--- config.mk ---
export PLATFORM = ihp-sg13g2
export DESIGN_NAME = program_executor
export DESIGN_NICKNAME = d
export VERILOG_FILES = /design/src/rtl/program_executor.sv
export SDC_FILE = /design/constraint.sdc
export NUM_CORES = 1
export LEC_CHECK = 0
export ABC_AREA = 1
export BUFFER_PORTS_ARGS = -buffer_cell sg13g2_buf_2
export CAP_MARGIN = 20
export CORE_ASPECT_RATIO = 1.75
export CORE_MARGIN = 25
export CORE_UTILIZATION = 57
export CTS_CLUSTER_DIAMETER = 30
export CTS_CLUSTER_SIZE = 6
export DETAILED_ROUTE_END_ITERATION = 6
export PLACE_DENSITY_LB_ADDON = 0.08
export SKIP_CTS_REPAIR_TIMING = 1
export SYNTH_ARGS = -nofsm -noshare
export SYNTH_HDL_FRONTEND = slang
export SYNTH_SLANG_ARGS = --single-unit
export TNS_END_PERCENT = 5
--- constraint.sdc ---
create_clock -name clock -period 2.7 [get_ports clock]
set_input_delay 0.405 -clock clock [delete_from_list [all_inputs] [get_ports clock]]
set_output_delay 0.405 -clock clock [all_outputs]
set_load 0.01 [all_outputs]
--- src/rtl/program_executor.sv ---
// Purpose : fetch/decode/execute engine for 18-bit switch-entered programs on an 8x8-bit register file.
// Latency : 2 cycles per instruction (FETCH then EXEC); done/fault one cycle after the ending FETCH/EXEC.
// Backpressure: none; start is a level sampled only in IDLE/DONE/FAULT and ignored while busy.
//
// Ports:
//   clock, reset        system clock, synchronous active-high reset
//   start               begin a run (level, sampled when not busy)
//   prog_bus            NUM_SLOTS x 18-bit slots, slot k = prog_bus[18*k +: 18]
//   last_index          index of last valid slot (clamped to NUM_SLOTS-1)
//   dbg_sel / dbg_data  combinational register read port
//   pc, zero, carry     program counter and ALU flags
//   busy, done, fault   run status
module program_executor #(
    parameter int NUM_SLOTS = 10,
    parameter int MAX_STEPS = 255
) (
    input  logic                      clock,
    input  logic                      reset,
    input  logic                      start,
    input  logic [18*NUM_SLOTS-1:0]   prog_bus,
    input  logic [3:0]                last_index,
    input  logic [2:0]                dbg_sel,
    output logic [7:0]                dbg_data,
    output logic [3:0]                pc,
    output logic                      zero,
    output logic                      carry,
    output logic                      busy,
    output logic                      done,
    output logic                      fault
);

    localparam int              SW         = $clog2(MAX_STEPS + 1);
    localparam logic [4:0]      SLOTS      = 5'(NUM_SLOTS);
    localparam logic [SW-1:0]   STEP_LIMIT = SW'(MAX_STEPS);
    localparam logic [SW-1:0]   STEP_ONE   = SW'(1);

    typedef enum logic [2:0] {
        S_IDLE,
        S_FETCH,
        S_EXEC,
        S_DONE,
        S_FAULT
    } state_t;

    state_t          state, state_nxt;
    logic [17:0]     ir, ir_nxt;
    logic [3:0]      pc_nxt;
    logic            zero_nxt, carry_nxt;
    logic [SW-1:0]   steps, steps_nxt;
    logic [7:0]      regs [8];

    logic            reg_we;
    logic [2:0]      reg_wa;
    logic [7:0]      reg_wd;

    logic [3:0]      op;
    logic [2:0]      rd, rs;
    logic [7:0]      imm;
    logic [7:0]      a, b;
    logic [8:0]      alu;
    logic            flags_upd, jump, halt;
    logic [17:0]     slot;
    logic [4:0]      eff_last;

    assign op  = ir[17:14];
    assign rd  = ir[13:11];
    assign rs  = ir[10:8];
    assign imm = ir[7:0];

    // Both operands are read before the write-back, so rd==rs ops see pre-EXEC values.
    assign a = regs[rd];
    assign b = regs[rs];

    // Slot mux written as a compare chain so an out-of-range pc never indexes past the bus.
    always_comb begin
        slot = '0;
        for (int k = 0; k < NUM_SLOTS; k++) begin
            if (pc == 4'(k)) begin
                slot = prog_bus[18*k +: 18];
            end
        end
    end

    // A last_index beyond the populated slots is clamped to the final slot.
    always_comb begin
        if ({1'b0, last_index} >= SLOTS) begin
            eff_last = SLOTS - 5'd1;
        end else begin
            eff_last = {1'b0, last_index};
        end
    end

    always_comb begin
        state_nxt = state;
        pc_nxt    = pc;
        ir_nxt    = ir;
        zero_nxt  = zero;
        carry_nxt = carry;
        steps_nxt = steps;
        reg_we    = 1'b0;
        reg_wa    = rd;
        reg_wd    = '0;
        alu       = '0;
        flags_upd = 1'b0;
        jump      = 1'b0;
        halt      = 1'b0;

        case (state)
            S_IDLE, S_DONE, S_FAULT: begin
                if (start) begin
                    state_nxt = S_FETCH;
                    pc_nxt    = '0;
                    zero_nxt  = 1'b0;
                    carry_nxt = 1'b0;
                    steps_nxt = '0;
                end
            end

            S_FETCH: begin
                // Running off the end of the program is a normal completion.
                if ({1'b0, pc} > eff_last) begin
                    state_nxt = S_DONE;
                end else begin
                    ir_nxt    = slot;
                    state_nxt = S_EXEC;
                end
            end

            S_EXEC: begin
                steps_nxt = steps + STEP_ONE;
                pc_nxt    = pc + 4'd1;
                state_nxt = S_FETCH;

                case (op)
                    4'd1: begin reg_we = 1'b1; reg_wd = imm; end
                    4'd2: begin reg_we = 1'b1; reg_wd = b;   end
                    4'd3: begin alu = {1'b0, a} + {1'b0, b};   flags_upd = 1'b1; end
                    // Borrow shows up in bit 8 of the 9-bit difference.
                    4'd4: begin alu = {1'b0, a} - {1'b0, b};   flags_upd = 1'b1; end
                    4'd5: begin alu = {1'b0, a & b};           flags_upd = 1'b1; end
                    4'd6: begin alu = {1'b0, a | b};           flags_upd = 1'b1; end
                    4'd7: begin alu = {1'b0, a ^ b};           flags_upd = 1'b1; end
                    4'd8: begin alu = {1'b0, a} + {1'b0, imm}; flags_upd = 1'b1; end
                    4'd9:  jump = 1'b1;
                    4'd10: jump = (a == 8'd0);
                    4'd11: halt = 1'b1;
                    default: ;
                endcase

                if (flags_upd) begin
                    reg_we    = 1'b1;
                    reg_wd    = alu[7:0];
                    zero_nxt  = (alu[7:0] == 8'd0);
                    carry_nxt = alu[8];
                end

                if (halt) begin
                    state_nxt = S_DONE;
                    pc_nxt    = pc;
                end else if (jump && ({1'b0, imm[3:0]} >= SLOTS)) begin
                    // Leave pc on the offending jump so it can be read off the LEDs.
                    state_nxt = S_FAULT;
                    pc_nxt    = pc;
                end else begin
                    if (jump) begin
                        pc_nxt = imm[3:0];
                    end
                    if (steps_nxt >= STEP_LIMIT) begin
                        state_nxt = S_FAULT;
                    end
                end
            end

            default: state_nxt = S_IDLE;
        endcase
    end

    always_ff @(posedge clock) begin
        if (reset) begin
            state <= S_IDLE;
        end else begin
            state <= state_nxt;
        end
    end

    always_ff @(posedge clock) begin
        if (reset) begin
            pc    <= '0;
            ir    <= '0;
            zero  <= 1'b0;
            carry <= 1'b0;
            steps <= '0;
            for (int i = 0; i < 8; i++) begin
                regs[i] <= '0;
            end
        end else begin
            pc    <= pc_nxt;
            ir    <= ir_nxt;
            zero  <= zero_nxt;
            carry <= carry_nxt;
            steps <= steps_nxt;
            if (reg_we) begin
                regs[reg_wa] <= reg_wd;
            end
        end
    end

    assign dbg_data = regs[dbg_sel];
    assign busy     = (state == S_FETCH) || (state == S_EXEC);
    assign done     = (state == S_DONE);
    assign fault    = (state == S_FAULT);

endmodule

--- ihp-sg13g2_excerpts/config.mk ---
# From ihp-sg13g2/config.mk (excerpt)
# A value set with ?= is a default, which the design's own settings replace.
export DONT_USE_CELLS += \
sg13g2_lgcp_1 \
sg13g2_sighold \
sg13g2_slgcp_1 \
sg13g2_dfrbp_2
export IO_PLACER_V ?= Metal2
export IO_PLACER_H ?= Metal3
export MIN_ROUTING_LAYER    ?= Metal2
export MAX_ROUTING_LAYER    ?= Metal5
--- ihp-sg13g2_excerpts/tech.lef ---
# From ihp-sg13g2/lef/sg13g2_tech.lef (excerpt)
LAYER Metal1
  TYPE ROUTING ;
  DIRECTION HORIZONTAL ;
  PITCH 0.42 ;
  WIDTH 0.16 ;
END Metal1
LAYER Metal2
  TYPE ROUTING ;
  DIRECTION VERTICAL ;
  PITCH 0.48 ;
  WIDTH 0.20 ;
END Metal2
LAYER Metal3
  TYPE ROUTING ;
  DIRECTION HORIZONTAL ;
  PITCH 0.42 ;
  WIDTH 0.20 ;
END Metal3
LAYER Metal4
  TYPE ROUTING ;
  DIRECTION VERTICAL ;
  PITCH 0.48 ;
  WIDTH 0.20 ;
END Metal4
LAYER Metal5
  TYPE ROUTING ;
  DIRECTION HORIZONTAL ;
  PITCH 0.42 ;
  WIDTH 0.20 ;
END Metal5
# From ihp-sg13g2/lef/sg13g2_stdcell.lef (excerpt)
SITE CoreSite
  CLASS CORE ;
  SIZE 0.48 BY 3.78 ;
END CoreSite
--- ihp-sg13g2_excerpts/setRC.tcl ---
# From ihp-sg13g2/setRC.tcl (excerpt)
# Resistance in kohm and capacitance in pF, per um of wire. Final timing uses extracted values instead.
set_layer_rc -layer Metal2 -resistance 2.53519E-03 -capacitance 1.69121E-04
set_layer_rc -layer Metal3 -resistance 1.54329E-03 -capacitance 1.82832E-04
set_layer_rc -layer Metal4 -resistance 6.31424E-04 -capacitance 1.66454E-04
set_layer_rc -layer Metal5 -resistance 6.84051E-04 -capacitance 8.57431E-05
set_wire_rc -signal -resistance 2.07259E-03 -capacitance 1.73072E-04
set_wire_rc -clock -resistance 2.48603E-03 -capacitance 1.44812E-04
--- ihp-sg13g2_excerpts/cells.lib ---
/* Excerpt of the cell library that the flow read, with its values unchanged. Cells: for some kinds
   of gate, the type with the most instances after synthesis of run 1. Some cells of the worst setup
   path after layout of run 1 are included. Delay tables are given for some arcs of that path. Where
   several tables fit an arc's edges, the slowest sets its delay; tables that set no delay on this
   path are left out. Other cells, attributes and tables are omitted. */
/* ihp-sg13g2/lib/sg13g2_stdcell_typ_1p20V_25C.lib */
library (sg13g2_stdcell_typ_1p20V_25C) {
  delay_model : table_lookup;
  capacitive_load_unit (1,pf);
  leakage_power_unit : "1pW";
  time_unit : "1ns";
  voltage_unit : "1V";
  nom_temperature : 25;
  nom_voltage : 1.2;
  operating_conditions (sg13g2_stdcell_typ_1p20V_25C) {
    process : 1;
    temperature : 25;
    voltage : 1.2;
  }
  lu_table_template (TIMING_DELAY_7x7ds1) {
    variable_1 : input_net_transition;
    variable_2 : total_output_net_capacitance;
  }
  cell (sg13g2_a21oi_1) {
    area : 9.072;
    cell_leakage_power : 114.477;
    pin (Y) {
      direction : "output";
      function : "!((A1*A2)+B1)";
    }
    pin (A1) {
      direction : "input";
      capacitance : 0.00301392;
    }
    pin (A2) {
      direction : "input";
      capacitance : 0.00304949;
    }
    pin (B1) {
      direction : "input";
      capacitance : 0.00287829;
    }
  }
  cell (sg13g2_dfrbpq_1) {
    area : 48.9888;
    cell_leakage_power : 510.516;
    pin (Q) {
      direction : "output";
      function : "IQ";
    }
    pin (CLK) {
      direction : "input";
      capacitance : 0.00276968;
    }
    pin (D) {
      direction : "input";
      capacitance : 0.00141962;
    }
    pin (RESET_B) {
      direction : "input";
      capacitance : 0.00508666;
    }
    ff (IQ,IQN) {
      clear : "RESET_B'";
      clocked_on : "CLK";
      next_state : "D";
    }
  }
  cell (sg13g2_inv_1) {
    area : 5.4432;
    cell_leakage_power : 63.0032;
    pin (Y) {
      direction : "output";
      function : "!(A)";
    }
    pin (A) {
      direction : "input";
      capacitance : 0.00286745;
    }
  }
  cell (sg13g2_nand2_1) {
    area : 7.2576;
    cell_leakage_power : 81.2456;
    pin (Y) {
      direction : "output";
      function : "!(A*B)";
    }
    pin (A) {
      direction : "input";
      capacitance : 0.00288593;
    }
    pin (B) {
      direction : "input";
      capacitance : 0.00297812;
    }
  }
  cell (sg13g2_nand2_2) {
    area : 10.8864;
    pin (Y) {
      direction : "output";
      function : "!(A*B)";
      timing () {
        related_pin : "B";
        timing_sense : negative_unate;
        timing_type : combinational;
        cell_rise (TIMING_DELAY_7x7ds1) {
          index_1 ("0.0186, 0.0966, 0.174, 0.3294, 0.6408, 1.263, 2.5074");
          index_2 ("0.001, 0.0468, 0.078, 0.1296, 0.216, 0.36, 0.6");
          values ( \
            "0.0246127, 0.0903247, 0.133784, 0.205462, 0.325464, 0.525477, 0.858124", \
            "0.0487727, 0.133504, 0.17829, 0.250165, 0.370137, 0.570481, 0.902809", \
            "0.0611994, 0.168046, 0.21761, 0.292105, 0.412426, 0.612261, 0.945095", \
            "0.0776601, 0.22231, 0.28416, 0.370306, 0.49817, 0.700453, 1.03333", \
            "0.0970966, 0.301209, 0.384331, 0.496352, 0.649772, 0.871069, 1.21215", \
            "0.117837, 0.402762, 0.52099, 0.672913, 0.87744, 1.15228, 1.53852", \
            "0.135257, 0.528177, 0.697817, 0.918504, 1.20165, 1.57283, 2.06489" \
          );
        }
      }
    }
    pin (A) {
      direction : "input";
      capacitance : 0.00559162;
    }
    pin (B) {
      direction : "input";
      capacitance : 0.00571313;
    }
  }
  cell (sg13g2_nor2_1) {
    area : 7.2576;
    pin (Y) {
      direction : "output";
      function : "!(A+B)";
      timing () {
        related_pin : "A";
        timing_sense : negative_unate;
        timing_type : combinational;
        cell_rise (TIMING_DELAY_7x7ds1) {
          index_1 ("0.0186, 0.0966, 0.174, 0.3294, 0.6408, 1.263, 2.5074");
          index_2 ("0.001, 0.0234, 0.039, 0.0648, 0.108, 0.18, 0.3");
          values ( \
            "0.0419479, 0.172917, 0.262696, 0.410879, 0.65908, 1.07259, 1.76256", \
            "0.0656106, 0.20404, 0.294121, 0.442904, 0.691418, 1.10509, 1.79543", \
            "0.078468, 0.231196, 0.322426, 0.471306, 0.720053, 1.13415, 1.82326", \
            "0.0942048, 0.278964, 0.376611, 0.528871, 0.778382, 1.19248, 1.88214", \
            "0.113173, 0.354733, 0.468592, 0.635964, 0.89528, 1.31255, 2.0027", \
            "0.138483, 0.462657, 0.607311, 0.806095, 1.09842, 1.54006, 2.23976", \
            "0.171975, 0.607649, 0.801928, 1.06065, 1.41535, 1.92632, 2.68189" \
          );
        }
      }
    }
    pin (A) {
      direction : "input";
      capacitance : 0.00304068;
    }
    pin (B) {
      direction : "input";
      capacitance : 0.00291906;
    }
  }
  cell (sg13g2_o21ai_1) {
    area : 9.072;
    cell_leakage_power : 126.64;
    pin (Y) {
      direction : "output";
      function : "!((A1+A2)*B1)";
    }
    pin (A1) {
      direction : "input";
      capacitance : 0.00337155;
    }
    pin (A2) {
      direction : "input";
      capacitance : 0.0033406;
    }
    pin (B1) {
      direction : "input";
      capacitance : 0.00320963;
    }
  }
  cell (sg13g2_xnor2_1) {
    area : 14.5152;
    pin (Y) {
      direction : "output";
      function : "!(A^B)";
      timing () {
        related_pin : "B";
        timing_sense : positive_unate;
        timing_type : combinational;
        when : "A";
        cell_fall (TIMING_DELAY_7x7ds1) {
          index_1 ("0.0186, 0.0966, 0.174, 0.3294, 0.6408, 1.263, 2.5074");
          index_2 ("0.001, 0.0234, 0.039, 0.0648, 0.108, 0.18, 0.3");
          values ( \
            "0.0719399, 0.16319, 0.226812, 0.332832, 0.510714, 0.807499, 1.30246", \
            "0.103958, 0.197621, 0.261463, 0.36738, 0.544958, 0.841922, 1.3369", \
            "0.124748, 0.219568, 0.283388, 0.389361, 0.566959, 0.863857, 1.35867", \
            "0.154555, 0.252014, 0.315671, 0.421833, 0.598694, 0.895938, 1.39053", \
            "0.19492, 0.296388, 0.360298, 0.466335, 0.643191, 0.939194, 1.43381", \
            "0.244924, 0.354675, 0.419307, 0.524735, 0.701758, 0.997893, 1.49123", \
            "0.304219, 0.432399, 0.497355, 0.60497, 0.782212, 1.07803, 1.5721" \
          );
        }
      }
    }
    pin (A) {
      direction : "input";
      capacitance : 0.00562179;
    }
    pin (B) {
      direction : "input";
      capacitance : 0.00508831;
    }
  }
}
Yosys cells after proc, flatten, opt, wreduce, memory -nomap -nowiden
Memory sizes are Yosys's and may differ from the RTL's. A register that Yosys moved wholly into a read port is not among the register bits.
Cells that the tools add are included.
- mux-type cells: 55
- order comparisons: 4
- equality and inequality tests: 28
- reductions and logical operators: 15
- add/subtract/negate cells: 5
- bitwise logic cells: 4
- operators with widths (kind ; count):
    $mux 18 ; 10
    $pmux 9 s6 ; 1
    $eq 4x3->1 const B ; 8
    $mux 8 ; 4
    $pmux 8 s2 ; 2
    $mux 3 ; 9
    $eq 4x4->1 const B ; 6
    $mux 4 ; 5
    $add 8x8->9 ; 2
    $mux 1 ; 18
    $eq 4x2->1 const B ; 4
    $logic_not 8->1 ; 2
    $mux 9 ; 1
    $pmux 3 s3 ; 1
    $sub 8x8->9 ; 1
    $add 8x1->8 const B ; 1
    $and 8x8->8 ; 1
    $eq 4x1->1 const B ; 2
    $ge 4x4->1 const B ; 2
    $ge 8x8->1 const B ; 1
    $ne 2x2->1 const B ; 4
    $or 8x8->8 ; 1
    $pmux 4 s2 ; 1
    $reduce_or 8->1 ; 1
    other kinds (19) ; 23
- memories kept: 1
- bits in registers: 35
- RAM bits: 64
- input bits: 190
- memories (memory ; depth ; bits a word ; rd ports ; clocked after Yosys merged registers in ; write ports ; RTL line ; source):
    regs ; 8 ; 8 ; 3 ; 2 ; 8 ; 50 ; logic [7:0] regs [8];

Logic depth before layout (Yosys ltp)
Gate-level depths: netlist of run 1.
- depth after elaboration: 13
- mapped depth: 26
- gate-level depth less buffers: 24

Worst setup path before layout of run 1
No wires, ideal clock.
- kind: reg-to-reg
- start point: reg (tool-made name)
- end point: mem regs[2][7]
- data arrival time: 1.977 ns
- path buffers: 3
- setup time: 0.120 ns
- period minus slack after synthesis: 2.097 ns
- setup slack: 0.603 ns
- stages on the path, launching flop included: 24
- cell sequence: dfrbpq_1 -> buf_16 -> buf_4 -> a21oi_1 -> o21ai_1 -> nand2_1 -> nand2_1 -> nand2_2 -> inv_1 -> nand4_1 -> nand2b_2 -> nand2b_2 -> nor2_2 -> nand3b_1 -> nand2_2 -> xnor2_1 -> nand2_2 -> nand2_1 -> nand2_2 -> nand3_1 -> nand3_1 -> buf_8 -> nand3_1 -> nand2_1
- RTL lines (element ; RTL line):
    to (decl) ; 50

The excerpt's cells in the synthesized netlist of run 1
- cells by type (cell ; count ; area (um^2)):
    nand2_1 ; 219 ; 1589.4
    o21ai_1 ; 191 ; 1732.8
    a21oi_1 ; 123 ; 1115.9
    inv_1 ; 120 ; 653.2
    dfrbpq_1 ; 105 ; 5143.8
    nor2_1 ; 62 ; 450.0
    nand2_2 ; 14 ; 152.4
    xnor2_1 ; 8 ; 116.1
    types not in the excerpt (25) ; 361 ; 3864.1
    total ; 1203 ; 14817.6

Cell delays on the worst setup path of the routed design of run 1
Extracted parasitics: loads include the wires, and delays are computed at the effective capacitance, not at the whole load.
- kind: reg-to-reg
- launch clock arrival: 0.2910 ns
- arcs (cell ; pins ; transitions ; wire delay to the input (ns) ; input slew (ns) ; fanout ; load (pF) ; cell delay (ns) ; output arrival (ns)):
    dfrbpq_2 ; CLK to Q ; rise to fall ; 0.0000 ; 0.0283 ; 8 ; 0.0372 ; 0.2205 ; 0.5115
    buf_2 ; A to X ; fall to fall ; 0.0005 ; 0.0696 ; 7 ; 0.0270 ; 0.1199 ; 0.6319
    buf_2 ; A to X ; fall to fall ; 0.0004 ; 0.0539 ; 6 ; 0.0232 ; 0.1075 ; 0.7398
    nor2_1 ; A to Y ; fall to rise ; 0.0002 ; 0.0478 ; 1 ; 0.0038 ; 0.0672 ; 0.8072
    nor2_1 ; B to Y ; rise to fall ; 0.0000 ; 0.0592 ; 1 ; 0.0038 ; 0.0412 ; 0.8484
    nand2_1 ; A to Y ; fall to rise ; 0.0000 ; 0.0340 ; 2 ; 0.0081 ; 0.0486 ; 0.8970
    nand3_1 ; B to Y ; rise to fall ; 0.0001 ; 0.0480 ; 1 ; 0.0075 ; 0.1035 ; 1.0005
    nand2_2 ; A to Y ; fall to rise ; 0.0001 ; 0.0947 ; 7 ; 0.0285 ; 0.0922 ; 1.0928
    nand4_1 ; D to Y ; rise to fall ; 0.0002 ; 0.0785 ; 3 ; 0.0163 ; 0.2260 ; 1.3189
    nand2b_2 ; A_N to Y ; fall to fall ; 0.0003 ; 0.2130 ; 3 ; 0.0127 ; 0.1853 ; 1.5046
    nand2b_2 ; A_N to Y ; fall to fall ; 0.0002 ; 0.0588 ; 3 ; 0.0180 ; 0.1424 ; 1.6472
    nor2_2 ; B to Y ; fall to rise ; 0.0003 ; 0.0743 ; 3 ; 0.0158 ; 0.0972 ; 1.7447
    nand3b_1 ; A_N to Y ; rise to rise ; 0.0002 ; 0.0891 ; 1 ; 0.0067 ; 0.1017 ; 1.8465
    nand2_2 ; A to Y ; rise to fall ; 0.0001 ; 0.0552 ; 2 ; 0.0107 ; 0.0608 ; 1.9074
    xnor2_1 ; B to Y ; fall to fall ; 0.0001 ; 0.0503 ; 2 ; 0.0121 ; 0.1304 ; 2.0379
    nand2_2 ; B to Y ; fall to rise ; 0.0001 ; 0.0926 ; 3 ; 0.0116 ; 0.0668 ; 2.1049
    nand2_1 ; A to Y ; rise to fall ; 0.0000 ; 0.0486 ; 1 ; 0.0044 ; 0.0541 ; 2.1590
    o21ai_1 ; A2 to Y ; fall to rise ; 0.0000 ; 0.0470 ; 2 ; 0.0080 ; 0.1190 ; 2.2781
    o21ai_1 ; A2 to Y ; rise to fall ; 0.0001 ; 0.1130 ; 1 ; 0.0041 ; 0.0805 ; 2.3587
    buf_2 ; A to X ; fall to fall ; 0.0000 ; 0.0588 ; 8 ; 0.0632 ; 0.1585 ; 2.5172
    o21ai_1 ; A2 to Y ; fall to rise ; 0.0012 ; 0.1051 ; 1 ; 0.0052 ; 0.1209 ; 2.6393
- data arrival time: 2.6393 ns
- data required time: 2.8588 ns
- setup slack: 0.2195 ns

==> results of run 1 <==
worst reg2reg max path: cells and delay by family, from the launching register on:
family | cells | stage delay [ns]
simple gates | 13 | 1.29
buf+inv | 3 | 0.39
compound gates | 3 | 0.32
flops | 1 | 0.22
xor+xnor | 1 | 0.13
cell usage in the layout, fill, tap and decap left out, types with 26 or more instances in the layout:
cell / n
a221oi_1: 39
nor2b_1: 41
inv_1: 127
a21oi_1: 123
dfrbpq_1: 104
nor3_1: 26
a22oi_1: 63
nand3_1: 40
buf_1: 78
buf_2: 212
nor2_1: 62
tiehi: 105
o21ai_1: 191
nand2_1: 219
cells by family (layout without fill, tap and decap cells):
| group | Yosys count | after routing | share of synthesized area |
|---|---|---|---|
| other | 1 | 105 | 0.000490 |
| xor gates and xnor gates | 9 | 9 | 0.00882 |
| buffers and inverters | 192 | 443 | 0.0917 |
| and+or+nand+nor | 455 | 455 | 0.254 |
| AOI/OAI and AO/OA | 441 | 441 | 0.298 |
| DFF | 105 | 105 | 0.347 |
worst paths after layout:
kind                     end  slack [ns]        from
hold reg to reg   regs[6][5]        0.29  regs[6][5]
hold / removal    regs[6][5]        0.29  regs[6][5]
setup / recovery  regs[1][6]        0.22        flop
setup reg to reg  regs[1][6]        0.22        flop
Yosys cell counts, types with 7 or more instances:
cell type and count:
nand2_1 219, nand3_1 40, buf_1 43, a21oi_1 123
nand4_1 10, a21o_1 24, xnor2_1 8, nor2b_1 41
buf_4 10, nand2b_1 17, inv_2 7, dfrbpq_1 105
a22oi_1 63, o21ai_1 191, nand2_2 14, nor2_1 62
a221oi_1 39, nor3_1 26, and4_1 12, buf_2 8
inv_1 120
state kept, by name, summed over array words and instances, names as in the netlist, named ones only:
register	cells
carry	1
ir	18
pc	4
regs	64
state	3
steps	8
zero	1
metal layers:
metal / vias to the layer above / wire length (um) / track usage / part of all wire
Metal5: - / 90 / 0 / 0.0017
Metal4: 15 / 9240 / 0.0451 / 0.18
Metal3: 864 / 17800 / 0.181 / 0.35
Metal2: 4831 / 24300 / 0.408 / 0.47
Metal1: 4863 / - / - / -
layout make-up:
cell class                      instances  share of cell area
Inverter                              128              0.0392
Multi-Input combinational cell        905               0.456
Tie cell                              105              0.0418
Clock inverter                          7             0.00209
Sequential cell                       105               0.282
Timing Repair Buffer                  291               0.137
Clock buffer                           17              0.0411
metrics by stage:
stage,power [mW],setup WS [ns],hold WS (ns),utilization
finish,4.52,0.219,0.287,0.709
CTS,4.51,0.00438,0.265,0.708
detailed placement,3.13,-0.00151,0.281,0.678
global route,4.68,0.0448,0.267,0.709
floorplan,2.85,0.603,0.268,-
global placement,3.11,0.121,0.278,0.678
power by group through the flow:
stage	Combinational (mW)	Sequential, mW	Clock [mW]
2_1_floorplan	0.634	2.22	0
3_3_place_gp	0.865	2.24	0
3_5_place_dp	0.885	2.24	0
4_1_cts	0.890	2.22	1.39
5_1_grt	1.01	2.23	1.45
6_report	0.921	2.22	1.38
==> impl_metrics.csv, run 1 <==
group,metric,value,unit
route,drt_iter0_markers,1212,
power_and_ir_drop,p_leak,546,nW
route,drc,0,
critical_path,rr_worst_depth,20,
place,hpwl,43.6,mm
power_and_ir_drop,combPwrFrac,0.204,
worst_hold_path,hold_class,"reg2reg",
run,drv_cap,0,
logic_synthesis,post-synth-top-area-cell,"dfrbpq_1",
logic_synthesis,ys.warnings.count,1,
clocking,numCtsBuffers,17,
floorplan,die_y,263,um
route,num_vias,10600,
logic_synthesis,yosys_register_bits,105,
global_route,grt_pass1_wl,72.8,mm
floorplan,die_area,0.0453,sq mm
logic_synthesis,avgSynthCellArea,12.3,sq um
critical_path,cp.arrival,2.64,ns
place,gp_congestion,0.752,
critical_path,crit_required,2.86,ns
floorplan,n_tap_cell,0,
power_and_ir_drop,p_per_area,248,mW/mm^2
power_and_ir_drop,seqPwrFrac,0.491,
floorplan,core,0.0257,sq mm
final_layout,area.sequential,0.00515,sq mm
critical_path,crit_fanout,8,
power_and_ir_drop,ir_drop,18.7,mV
clocking,clkLatencyLatePin,0.30,ns
logic_synthesis,synth.distinct_cells,33,
clocking,cts_tree,"done",
global_route,grt_pass1_vias,9380,
route,dr.pass1.iters,5,
timing,drv_fanout,1,
timing,tightest_slew,0.513,ns
worst_hold_path,whs_path_depth,2,
power_and_ir_drop,p_int,3.41,mW
logic_synthesis,synth_ff_type,"dfrbpq_1",
global_route,grt_usage,0.151,
timing,max_freq,0.403,GHz
timing,clock_skew,0.00887,ns
route,vias_per_cell,6.79,
timing,setup_violations,0,
timing,hold_viol_final,0,
timing,finalSetupTns,0,ns
critical_path,crit_path_start_kind,"flop",
final_layout,design_area,0.0182,sq mm
power_and_ir_drop,switchingPower,1.11,mW
logic_synthesis,synthTopCellsByArea,"dfrbpq_1, o21ai_1, nand2_1",
power_and_ir_drop,swShare,0.245,
global_route,grt_overflow_total,0,
floorplan,fp.dieW,172,um
final_layout,syn2layout_area_growth,23.0,%
run_status,violations,"max-fanout violations",
critical_path,critPathMaxStageDelay,0.23,ns
route,wl,51.5,mm
final_layout,diodes,0,
global_route,grt_max_degree,17,
route,final_antenna_net_count,0,
run_status,status,"finished with violations",
logic_synthesis,yosysSeqAreaShare,0.347,
clocking,cts_root_buffer,"buf_8",
final_layout,fillers,1378,
logic_synthesis,synth_top_area_frac,0.347,
critical_path,cp.depth,20,
place,dp_cells,1533,
floorplan,initial_core_util,0.577,
logic_synthesis,syn_inst,1203,
critical_path,path_cells,"buf_2 -> buf_2 -> nor2_1 -> nor2_1 -> nand2_1 -> nand3_1 -> nand2_2 -> nand4_1 -> nand2b_2 -> nand2b_2 -> nor2_2 -> nand3b_1 -> nand2_2 -> xnor2_1 -> nand2_2 -> nand2_1 -> o21ai_1 -> o21ai_1 -> buf_2 -> o21ai_1",
final_layout,multiInputGateArea,0.00831,sq mm
route,wl_per_cell,33.0,um
clocking,h-tree-depth,4,
floorplan,fp-row-count,56,
critical_path,path_class,"reg2reg",
global_route,antenna_found_initial,0,
place,port_buffers,206,
clocking,clockBufferDepth,2,
critical_path,critPathBufInv,3,
floorplan,io_pins,207,
final_layout,finish.net_count,1743,
timing,period_share,0.919,
critical_path,slowest_stage,"nand4_1",
timing,period_needed,2.48,ns
timing,rsz0062_at_grt,"false",
timing,relSlewSlack,0.795,
final_layout,final_cells,1558,
critical_path,end_kind,"flop",
timing,finalMaxSlewViolations,0,
clocking,clkSinkCount,105,
power_and_ir_drop,clock_power_share,0.305,
final_layout,drive_gt1_frac,0.166,
critical_path,path_delay_family,"simple AND/OR/NAND/NOR gates",
logic_synthesis,syn-cell-area,0.0148,sq mm
place,dpl_cell_area,0.0174,sq mm
clocking,path_clk_slew,0.03,ns
Power figures use the tool's default switching activity.
==> run 2, diff against run 1 <==
Settings changed: REMOVE_ABC_BUFFERS from default to 1.
==> run 2 against run 1 <==
Against the previous run: the flow still finishes with violations (max-fanout violations); clock skew increased by 0.0015 ns; hold slack worse by 0.015 ns; combinational power increased by 1%; critical path depth rose by 3; first-iteration DRC count is 0.74% higher; die area unchanged; register-to-register slack about the same; worst setup slack better by 0.014 ns; non-clock buffer count up 8; cell count grew 0.51%; sequential share of layout area shrank 0.11 points; cell area is 0.41% higher; highest routed layer unchanged.
==> impl_metrics.csv, run 2 (same netlist as run 1, synthesis figures left out) <==
group,metric,value,unit
run_status,status,"finished with violations",
run_status,violations,"max-fanout violations",
route,top_layer,"Metal5",
route,num_vias,10700,
route,drc,0,
critical_path,crit_fanout,8,
route,dr.pass1.iters,5,
route,wl_metal3,18.3,mm
critical_path,end_kind,"flop",
timing,drv_fanout,1,
clocking,clockBufferDepth,2,
route,drt_iter0_markers,1221,
final_layout,layout_commonest_cell,"nand2_1",
power_and_ir_drop,p_leak,541,nW
run,drv_cap,0,
timing,period_share,0.913,
final_layout,multiInputGateArea,0.00832,sq mm
global_route,grt_max_degree,17,
floorplan,initial_core_util,0.577,
critical_path,slowest_stage,"dfrbpq_2",
timing,clock_skew,0.0104,ns
critical_path,crit_required,2.88,ns
critical_path,crit_path_start_kind,"flop",
final_layout,layout_common_cells,"nand2_1, buf_2, o21ai_1, inv_1, a21oi_1",
timing,finalSetupTns,0,ns
critical_path,path_cells,"inv_4 -> buf_2 -> a21oi_1 -> o21ai_1 -> nand2_1 -> nand2_1 -> nand2_2 -> inv_1 -> nand4_1 -> nand2b_2 -> nand2b_2 -> nor2_2 -> nand3b_1 -> nand2_2 -> xnor2_1 -> nand2_2 -> nand2_1 -> nand2_2 -> nand3_1 -> nand3_1 -> buf_4 -> nand3_1 -> nand2_1",
clocking,h-tree-depth,4,
final_layout,top_register,"regs",
critical_path,cp.arrival,2.64,ns
route,wl_metal4,8.07,mm
floorplan,die_area,0.0453,sq mm
critical_path,path_class,"reg2reg",
power_and_ir_drop,power.total,4.52,mW
clocking,numCtsBuffers,17,
power_and_ir_drop,p_per_area,247,mW/mm^2
floorplan,fp.dieW,172,um
timing,hold_viol_final,0,
critical_path,critPathBufInv,4,
floorplan,core,0.0257,sq mm
power_and_ir_drop,ir_drop,12.4,mV
route,wl_per_cell,33.0,um
final_layout,top_regs,"regs: 64 flops, ir: 18 flops, steps: 8 flops",
place,gp_congestion,0.750,
final_layout,fillers,1380,
clocking,clkLatencyLatePin,0.30,ns
route,routedLengthmetal2,25.2,mm
final_layout,largest_reg_flops,64,
critical_path,path_delay_family,"simple AND/OR/NAND/NOR gates",
final_layout,drive_gt1_frac,0.168,
timing,finalMaxSlewViolations,0,
global_route,grt_usage,0.152,
clocking,cts_root_buffer,"buf_8",
place,port_buffers,206,
timing,tightest_slew,0.503,ns
worst_hold_path,hold_class,"in2reg",
floorplan,n_tap_cell,0,
route,vias_per_cell,6.84,
timing,period_needed,2.47,ns
global_route,grt_overflow_total,0,
final_layout,syn2layout_area_growth,23.5,%
global_route,grt_pass1_vias,9418,
clocking,cts_tree,"done",
place,hpwl,43.6,mm
timing,relSlewSlack,0.799,
final_layout,area.sequential,0.00515,sq mm
route,final_antenna_net_count,0,
floorplan,io_pins,207,
timing,max_freq,0.405,GHz
timing,setup_violations,0,
route,wl,51.6,mm
clocking,clkSinkCount,105,
floorplan,die_y,263,um
global_route,grt_pass1_wl,73.2,mm
final_layout,finish.net_count,1751,
clocking,path_clk_slew,0.03,ns
global_route,antenna_found_initial,0,
final_layout,diodes,0,
floorplan,fp-row-count,56,
critical_path,critPathMaxStageDelay,0.23,ns
run 2: cell count changes in the layout (fill, tap and decap cells not counted), sizes merged:
| cell | change |
|---|---|
| buf | +8 |
run 2: worst register-to-register path: stages (launching register included):
cell	delay, ns
dfrbpq_2	0.23
inv_4	0.06
buf_2	0.13
a21oi_1	0.08
o21ai_1	0.05
nand2_1	0.06
nand2_1	0.05
nand2_2	0.09
inv_1	0.06
nand4_1	0.19
nand2b_2	0.19
nand2b_2	0.14
nor2_2	0.09
nand3b_1	0.10
nand2_2	0.06
xnor2_1	0.13
nand2_2	0.06
nand2_1	0.06
nand2_2	0.05
nand3_1	0.10
nand3_1	0.07
buf_4	0.13
nand3_1	0.10
nand2_1	0.06
run 2: power by group:
part           total [mW]  internal (mW)  switching [mW]
Clock                1.37          0.895           0.476
Sequential           2.22           2.18          0.0402
Combinational       0.931          0.339           0.591
Total                4.52           3.42            1.11
run 2: layout make-up:
type | count | area share
Inverter | 128 | 0.0391
Clock inverter | 7 | 0.00208
Multi-Input combinational cell | 905 | 0.455
Sequential cell | 105 | 0.281
Tie cell | 105 | 0.0416
Timing Repair Buffer | 299 | 0.140
Clock buffer | 17 | 0.0410
run 2: worst paths after layout:
check	from	to	slack [ns]	cells past startpoint
min	reset	zero	0.27	2
max reg2reg	flop	regs[1][7]	0.23	23
min reg2reg	regs[6][4]	regs[6][4]	0.29	2
max	flop	regs[1][7]	0.23	23
run 2: routing by layer:
metal / GRT usage / vias to the layer above
Metal1: - / 4874
Metal2: 0.415 / 4976
Metal4: 0.0349 / 20
Metal3: 0.185 / 847
Metal5: 0 / -
run 2: per-stage QoR:
stage / instances / utilization / worst slack, ns / area [sq um] / hold WS, ns
2_1_floorplan: 1243 / - / 0.192 / 14900 / 0.268
3_3_place_gp: 1539 / 0.679 / 0.175 / 17500 / 0.279
3_5_place_dp: 1539 / 0.679 / 0.102 / 17500 / 0.284
4_1_cts: 1563 / 0.710 / 0.0426 / 18300 / 0.262
5_1_grt: 1566 / 0.712 / -0.00665 / 18300 / 0.269
6_report: 1566 / 0.712 / 0.234 / 18300 / 0.273
